<file path="src/rtl/mem_stage.sv">
// RV32I MEM stage: byte/half/word loads and stores over a req/ack data bus, registered MEM/WB outputs.
// Build option: `define MEM_MISALIGN_TRAP_EN traps misaligned half/word accesses without a bus cycle.
module mem_stage #(
   parameter int unsigned ACK_TIMEOUT = 16
) (
   input  logic        clk,
   input  logic        rst,
   input  logic        ex_valid,
   input  logic [31:0] ex_alu_result,
   input  logic [31:0] ex_rs2_data,
   input  logic [2:0]  ex_funct3,
   input  logic        ex_mem_read,
   input  logic        ex_mem_write,
   input  logic [4:0]  ex_rd,
   input  logic        ex_reg_write,
   output logic        mem_stall,
   output logic        dmem_req,
   output logic        dmem_we,
   output logic [31:0] dmem_addr,
   output logic [31:0] dmem_wdata,
   output logic [3:0]  dmem_wstrb,
   input  logic        dmem_ack,
   input  logic [31:0] dmem_rdata,
   output logic        wb_valid,
   output logic [4:0]  wb_rd,
   output logic        wb_reg_write,
   output logic [31:0] wb_data,
   output logic        mem_err
);

   localparam int unsigned CW = (ACK_TIMEOUT > 1) ? $clog2(ACK_TIMEOUT) : 1;
   localparam logic [CW-1:0] CNT_LAST = CW'(ACK_TIMEOUT - 1);

   typedef enum logic [1:0] {
      IDLE,
      BUS,
      DONE
   } state_t;

   state_t        state_q;
   logic [CW-1:0] cnt_q;
   logic          load_q;
   logic          reg_write_q;
   logic          err_q;
   logic [4:0]    rd_q;
   logic [2:0]    funct3_q;
   logic [31:0]   addr_q;
   logic [31:0]   ldata_q;

   logic          mem_op;
   logic          misaligned;
   logic [31:0]   wdata_d;
   logic [3:0]    wstrb_d;
   logic [31:0]   ldata_d;
   logic [7:0]    rbyte;
   logic [15:0]   rhalf;

   assign mem_op = ex_mem_read | ex_mem_write;

`ifdef MEM_MISALIGN_TRAP_EN
   always_comb begin
      misaligned = 1'b0;
      if (ex_funct3[1:0] == 2'b01)
         misaligned = ex_alu_result[0];
      else if (ex_funct3[1])
         misaligned = (ex_alu_result[1:0] != 2'b00);
   end
`else
   assign misaligned = 1'b0;
`endif

   // Store lane steering from the incoming instruction; latched on entry to BUS.
   always_comb begin
      wdata_d = ex_rs2_data;
      wstrb_d = 4'hF;
      case (ex_funct3[1:0])
         2'b00: begin
            wdata_d = {4{ex_rs2_data[7:0]}};
            wstrb_d = 4'b0001 << ex_alu_result[1:0];
         end
         2'b01: begin
            wdata_d = {2{ex_rs2_data[15:0]}};
            wstrb_d = ex_alu_result[1] ? 4'b1100 : 4'b0011;
         end
         default: begin
            wdata_d = ex_rs2_data;
            wstrb_d = 4'hF;
         end
      endcase
   end

   // Load extraction uses the latched address/size, not the live EX inputs.
   always_comb begin
      ldata_d = dmem_rdata;
      rbyte   = dmem_rdata[{addr_q[1:0], 3'b000} +: 8];
      rhalf   = addr_q[1] ? dmem_rdata[31:16] : dmem_rdata[15:0];
      case (funct3_q[1:0])
         2'b00:   ldata_d = {{24{~funct3_q[2] & rbyte[7]}}, rbyte};
         2'b01:   ldata_d = {{16{~funct3_q[2] & rhalf[15]}}, rhalf};
         default: ldata_d = dmem_rdata;
      endcase
   end

   always_comb begin
      mem_stall = 1'b0;
      if (!rst)
         mem_stall = (state_q == BUS) || ((state_q == IDLE) && ex_valid && mem_op);
   end

   always_ff @(posedge clk) begin
      if (rst) begin
         state_q      <= IDLE;
         cnt_q        <= '0;
         load_q       <= 1'b0;
         reg_write_q  <= 1'b0;
         err_q        <= 1'b0;
         rd_q         <= '0;
         funct3_q     <= '0;
         addr_q       <= '0;
         ldata_q      <= '0;
         dmem_req     <= 1'b0;
         dmem_we      <= 1'b0;
         dmem_addr    <= '0;
         dmem_wdata   <= '0;
         dmem_wstrb   <= '0;
         wb_valid     <= 1'b0;
         wb_rd        <= '0;
         wb_reg_write <= 1'b0;
         wb_data      <= '0;
         mem_err      <= 1'b0;
      end else begin
         case (state_q)
            IDLE: begin
               mem_err <= 1'b0;
               if (ex_valid && mem_op) begin
                  wb_valid    <= 1'b0;
                  rd_q        <= ex_rd;
                  reg_write_q <= ex_reg_write;
                  load_q      <= ex_mem_read;
                  funct3_q    <= ex_funct3;
                  addr_q      <= ex_alu_result;
                  cnt_q       <= '0;
                  if (misaligned) begin
                     // Trapped access reports its address through the load-data path.
                     err_q   <= 1'b1;
                     ldata_q <= ex_alu_result;
                     state_q <= DONE;
                  end else begin
                     err_q      <= 1'b0;
                     dmem_req   <= 1'b1;
                     dmem_we    <= ex_mem_write;
                     dmem_addr  <= {ex_alu_result[31:2], 2'b00};
                     dmem_wdata <= wdata_d;
                     dmem_wstrb <= ex_mem_write ? wstrb_d : 4'h0;
                     state_q    <= BUS;
                  end
               end else begin
                  wb_valid <= ex_valid;
                  if (ex_valid) begin
                     wb_rd        <= ex_rd;
                     wb_reg_write <= ex_reg_write;
                     wb_data      <= ex_alu_result;
                  end
               end
            end
            BUS: begin
               if (dmem_ack) begin
                  ldata_q  <= ldata_d;
                  dmem_req <= 1'b0;
                  state_q  <= DONE;
               end else if (cnt_q == CNT_LAST) begin
                  ldata_q  <= '0;
                  err_q    <= 1'b1;
                  dmem_req <= 1'b0;
                  state_q  <= DONE;
               end else begin
                  cnt_q <= cnt_q + 1'b1;
               end
            end
            DONE: begin
               wb_valid     <= 1'b1;
               wb_rd        <= rd_q;
               wb_reg_write <= reg_write_q & ~err_q;
               wb_data      <= load_q ? ldata_q : addr_q;
               mem_err      <= err_q;
               state_q      <= IDLE;
            end
            default: state_q <= IDLE;
         endcase
      end
   end

endmodule

</file>
<file path="config.mk">
export PLATFORM = asap7
export DESIGN_NAME = mem_stage
export DESIGN_NICKNAME = d
export VERILOG_FILES = /design/src/rtl/mem_stage.sv
export SDC_FILE = /design/constraint.sdc
export NUM_CORES = 1
export LEC_CHECK = 0
export ABC_AREA = 0
export BUFFER_PORTS_ARGS = -buffer_cell BUFx2_ASAP7_75t_R
export CORE_MARGIN = 3
export CORE_UTILIZATION = 55
export CORNER = TC
export CTS_BUF_LIST = BUFx8_ASAP7_75t_R BUFx16f_ASAP7_75t_R
export CTS_CLUSTER_SIZE = 24
export DETAILED_ROUTE_END_ITERATION = 12
export PLACE_DENSITY_LB_ADDON = 0.12
export SLEW_MARGIN = 25
export SYNTH_ARGS = -nofsm -noshare
export SYNTH_HDL_FRONTEND = slang
export SYNTH_SLANG_ARGS = --single-unit
</file>
<file path="constraint.sdc">
# times in ps, capacitances in fF
create_clock -name clk -period 345 [get_ports clk]
set_input_delay 17.25 -clock clk [delete_from_list [all_inputs] [get_ports clk]]
set_output_delay 17.25 -clock clk [all_outputs]
set_load 2 [all_outputs]
</file>
==> results.cfg, run 1 <==
[global_route]
overflow = 0
grtUsageTotal_pct = 8.92
grt_pass1_vias = 9025
grt_max_degree = 94
grt_pass1_wl_microns = 4950

[die]
row_count = 54
fp.dieW_microns = 21.0
fp.dieH_microns = 21.0
die-area_sq_um = 439
io_pins = 222
core_sq_um = 217
start_util_pct = 56.7

[setup_path]
crit_chain = AND3x4, OAI21x1, BUFx10, OR2x2, OA211x2
cp_data_arrival_time_ps = 404
cp-start-kind = flip-flop
end_kind = flip-flop
critPathMaxFanout = 93
crit_family = simple AND/OR/NAND/NOR gates
path_class = flip-flop to flip-flop
cpPeakStageDelay_ps = 76
critPathSlowestCell = DFFHQNx2
crit_required_ps = 414
cp_num_buf_inv = 1
ff2ff_path_depth = 5
path_depth = 5

[detailed_routing]
wire_per_inst_microns = 2.40
drtIter0Drc = 266
drt-m2-wl_microns = 1180
num_vias = 10051
drt-total-wl_microns = 3370
drc = 0
dr_wl_m4_microns = 547
wl_m3_microns = 1400
ant_nets = 0
dr.pass1.iters = 4
drt-vias-per-instance = 7.16

[sta]
whs_ps = 3.38
rsz0062_at_grt = no
timing.final.crit_share_pct = 97.0
hold_viol = 0
final_max_slew_viol_count = 0
max_freq_ghz = 2.99
final.setup.tns_ps = 0
clock_skew_ps = 6.53
post-route-min-period_ps = 335
maxSlewHeadroom_pct = 29.9
tightest_slew_ps = 224
setup_viol = 0

[yosys]
syn_area_sq_um = 123
yosysTopAreaCell = DFFHQNx1
netlist_instances = 1010
synthTopCellsByArea = DFFHQNx1, OA211x2, NAND2x1, BUFx2, OA21x2
ys_top_cells_by_count = DFFHQNx1, INVx1, OA211x2
avgSynthCellArea_sq_um = 0.122
ys_types = 33
synthFlopType = DFFHQNx1
yosysSeqAreaShare_pct = 37.7
yosysWarningCount = 1
synth_top_cell_area_share_pct = 37.7
ys_ff_latch = 159
post-synth-top-count-cell = DFFHQNx1
async_flop_share_pct = 0

[clock_tree]
cts_tree = built
path_clk_slew_ps = 15
cts_buffers = 17
cts_max_level = 4
ctsRootBufferMaster = BUFx8
cts.path.max_buffers = 2
clk_latency_ps = 79
clock-sinks = 159

[final_layout]
design_area_sq_um = 152
areaGrowthSynthToFinish_pct = 23.6
drive_gt1_share_pct = 55.0
nNetsFinal = 1394
nFillCells = 1162
diodes = 0
fin_util_pct = 70.0

[placement]
dp_hpwl_microns = 2460
place_congestion = 0.570
place_area_sq_um = 135
port_buffers = 219

[power]
leakagePower_nw = 144
peakVddDrop_mv = 5.11
p_per_area_mw_per_mm2 = 10900

[run]
maxCapViolCount = 0

[min_path]
hold_class = input port to flip-flop
hold_depth = 4

[run_status]
outcome = completed
[logic make-up after synthesis]
logic type	synth area share, %
DFF	37.7
xor gates and xnor gates	0.130
AOI/OAI and AO/OA	31.6
other	0.0355
buffers and inverters	12.5
and+or+nand+nor	18.1
[flip-flops by register name (all words and copies together), names as in the netlist, 2 cells and up]
| name | count |
|---|---|
| ldata_q | 32 |
| funct3_q | 3 |
| rd_q | 5 |
| state_q | 2 |
| dmem_wstrb | 4 |
| wb_data | 32 |
| addr_q | 32 |
| dmem_wdata | 32 |
| cnt_q | 4 |
| wb_rd | 5 |
[final timing paths]
check	slack, ps	startpoint	end
worst max-delay path	10	state_q[0]	addr_q[9]
worst min-delay path	3	ex_rs2_data[20]	dmem_wdata[20]
worst max register to register	10	state_q[0]	addr_q[9]
worst min register to register	52	dmem_wstrb[3]	dmem_wstrb[3]
[layout by cell type, fill, tap and decap left out, types with 17 or more instances in the layout]
master,instances
AND2x2,34
AO21x1,70
AOI21x1,22
BUFx16f,18
BUFx2,342
BUFx3,17
DFFHQNx1,158
INVx1,137
NAND2x1,116
OA211x2,137
OA21x2,64
OR2x2,62
[routing by layer]
metal  vias to the layer above  track usage [%]
M1                        3927                -
M2                        5239             19.4
M3                         717             15.2
M4                         164             5.54
M5                           4             3.95
M6                           0                0
M7                           -                0
[worst register-to-register path, stage delays in order, from the launching register on]
cell and delay [ps]:
DFFHQNx2 76, AND3x4 41, OAI21x1 15, BUFx10 33
OR2x2 125, OA211x2 36
[cell type report]
| class | instances | area, sq um | area share [%] |
|---|---|---|---|
| Clock buffer | 21 | 6.30 | 4.14 |
| Tie cell | 2 | 0.0875 | 0.0575 |
| Multi-Input combinational cell | 599 | 61.4 | 40.3 |
| Clock inverter | 11 | 1.52 | 0.996 |
| Timing Repair Buffer | 364 | 27.2 | 17.9 |
| Inverter | 140 | 6.20 | 4.07 |
| Tap cell | 108 | 3.15 | 2.07 |
| Sequential cell | 159 | 46.4 | 30.5 |
[repair_timing]
action	in CTS	in global routing
gates resized for setup	1	0
endpoints found under the hold margin	145	0
hold buffers	123	0
setup buffers	1	0
setup endpoints to repair	1	0
[power by group]
group | leakage, nW | switching, mW | internal, mW
clock network | 11.3 | 0.263 | 0.404
registers | 35.6 | 0.0258 | 0.609
logic | 97.3 | 0.176 | 0.186
[per-stage QoR]
step	setup WS, ps	power [mW]	instances
2_1_floorplan	94.3	0.911	1011
3_3_place_gp	55.2	0.983	1248
3_5_place_dp	52.1	0.984	1248
4_1_cts	35.8	1.67	1404
5_1_grt	17.7	1.70	1404
6_report	10.4	1.66	1404
(Power assumes the default switching activity.)
==> inputs of run 2 (changes only) <==
--- a/config.mk
+++ b/config.mk
@@ -7,13 +7,16 @@
 export LEC_CHECK = 0
 export ABC_AREA = 0
 export BUFFER_PORTS_ARGS = -buffer_cell BUFx2_ASAP7_75t_R
+export CELL_PAD_IN_SITES_DETAIL_PLACEMENT = 0
+export CELL_PAD_IN_SITES_GLOBAL_PLACEMENT = 1
 export CORE_MARGIN = 3
-export CORE_UTILIZATION = 55
+export CORE_UTILIZATION = 43
 export CORNER = TC
 export CTS_BUF_LIST = BUFx8_ASAP7_75t_R BUFx16f_ASAP7_75t_R
 export CTS_CLUSTER_SIZE = 24
 export DETAILED_ROUTE_END_ITERATION = 12
 export PLACE_DENSITY_LB_ADDON = 0.12
+export SETUP_SLACK_MARGIN = 20.0
 export SLEW_MARGIN = 25
 export SYNTH_ARGS = -nofsm -noshare
 export SYNTH_HDL_FRONTEND = slang
==> results.cfg, run 2 (same netlist as run 1, synthesis figures left out) <==
[setup_path]
reg2reg_slack_ps = -3
cpPeakStageDelay_ps = 73
r2r_end = wb_data[2]
critPathSlowestCell = OA211x2
crit_required_ps = 415
ff2ff_path_depth = 6
cp_num_buf_inv = 3
crit_chain = BUFx3, INVx3, OR4x1, BUFx6f, OA211x2, OA21x2
end_kind = flip-flop
cp-start-kind = flip-flop
path_class = flip-flop to flip-flop
cp_data_arrival_time_ps = 418
timing.rr.start = state_q[0]
critPathMaxFanout = 77
crit_family = compound AO/OA/AOI/OAI gates

[sta]
clock_skew_ps = 7.16
final_max_slew_viol_count = 0
final.setup.tns_ps = -10.9
maxSlewHeadroom_pct = 28.8
setup_viol = 5
hold_viol = 0
timing.final.crit_share_pct = 101
tightest_slew_ps = 228
rsz0062_at_grt = yes
post-route-min-period_ps = 348
fin_ws_ps = -2.90
max_freq_ghz = 2.87
whs_ps = 2.15

[global_route]
m2_usage_pct = 17.4
top_usage_layer = M2
grt_pass1_wl_microns = 5300
grt_pass1_vias = 9057
grtUsageTotal_pct = 7.95
grt_util_m3_pct = 14.0
grt_max_degree = 94
overflow = 0
m4_usage_pct = 4.49

[run_status]
outcome = finished, violations left
violations = setup timing

[final_layout]
final_cells = 1414
layout_common_cells = BUFx2, DFFHQNx1, INVx1
final_common_cell = BUFx2
drive_gt1_share_pct = 54.7
design_area_sq_um = 153
areaGrowthSynthToFinish_pct = 24.6
nFillCells = 1586
fin_util_pct = 55.3
diodes = 0
nNetsFinal = 1390

[placement]
place_congestion = 0.545
dp_cells = 1259
dp_hpwl_microns = 2660
pre_cts_ws_ps = 45.7
port_buffers = 219
place_area_sq_um = 135

[detailed_routing]
drc = 0
ant_nets = 0
drt-vias-per-instance = 7.05
num_vias = 9970
drtIter0Drc = 232
wire_per_inst_microns = 2.53
dr.pass1.iters = 4
drt-total-wl_microns = 3580

[power]
peakVddDrop_mv = 4.89
leakagePower_nw = 145
p_per_area_mw_per_mm2 = 11200
power_mw = 1.72

[die]
core_sq_um = 277
fp.dieW_microns = 22.9
die-area_sq_um = 525
start_util_pct = 44.4
row_count = 61
fp.dieH_microns = 22.9
io_pins = 222

[min_path]
holdPathEnd = dmem_wdata[17]
hold_class = input port to flip-flop
hold_depth = 4
min_from = ex_rs2_data[17]

[run]
maxCapViolCount = 0

[clock_tree]
cts_max_level = 4
ctsRootBufferMaster = BUFx8
cts_buffers = 17
cts_tree = built
path_clk_slew_ps = 16
cts.path.max_buffers = 2
clock-sinks = 159
clk_latency_ps = 79
run 2: changes by cell type in the layout (fill, tap and decap cells not counted):
cell and delta:
INVx6 -1, BUFx3 +3, BUFx8 -2, BUFx6f -1, BUFx12f +1, BUFx10 -1
INVx1 +2, INVx5 -4, INVx2 -1, BUFx2 -6, CKINVDCx5p33 +2, BUFx16f +4
run 2: per-layer routing:
layer  vias to the layer above  wire length, microns
M1                        3919                     -
M2                        5308                  1390
M3                         596                  1510
M4                         147                   442
M5                           0                   240
M6                           0                     0
M7                           -                     0
run 2: how the worst max path moves through the flow:
| stage | end | slack [ps] | cells past startpoint | from |
|---|---|---|---|---|
| after floorplan | wb_valid | 94 | 8 | state_q[0] |
| after global routing | wb_data[7] | 17 | 7 | state_q[0] |
| final | wb_data[2] | -3 | 6 | state_q[0] |
| after global placement | wb_data[13] | 48 | 6 | state_q[0] |
| after CTS | mem_stall | 34 | 5 | state_q[0] |
| after detailed placement | wb_data[12] | 46 | 6 | state_q[0] |
run 2: final cells by class:
| type | count | area (sq um) | area share [%] |
|---|---|---|---|
| clock buffers | 23 | 7.23 | 4.71 |
| flip-flops and latches | 159 | 46.4 | 30.2 |
| well taps | 122 | 3.56 | 2.32 |
| tie cells | 2 | 0.0875 | 0.0570 |
| inverters | 140 | 6.20 | 4.04 |
| repair buffers | 360 | 26.9 | 17.6 |
| multi-input cells | 599 | 61.4 | 40.0 |
| clock inverters | 9 | 1.66 | 1.08 |
run 2: report_power, final:
| part | internal (mW) | leakage, nW | switching (mW) | total (mW) |
|---|---|---|---|---|
| logic | 0.186 | 97.2 | 0.178 | 0.364 |
| registers | 0.608 | 35.6 | 0.0249 | 0.633 |
| clock network | 0.458 | 12.5 | 0.264 | 0.722 |
run 2: tightest hold or removal path, stage by stage:
cell and delay (ps):
BUFx2 15, AND2x2 17, AO21x1 16, OA211x2 30
run 2: timing repair:
| action | in CTS | in global routing |
|---|---|---|
| setup endpoints to repair | 1 | 6 |
| setup buffers | 1 | 5 |
| endpoints found under the hold margin | 145 | 1 |
| hold buffers | 116 | 1 |
| gates resized for setup | 1 | 1 |
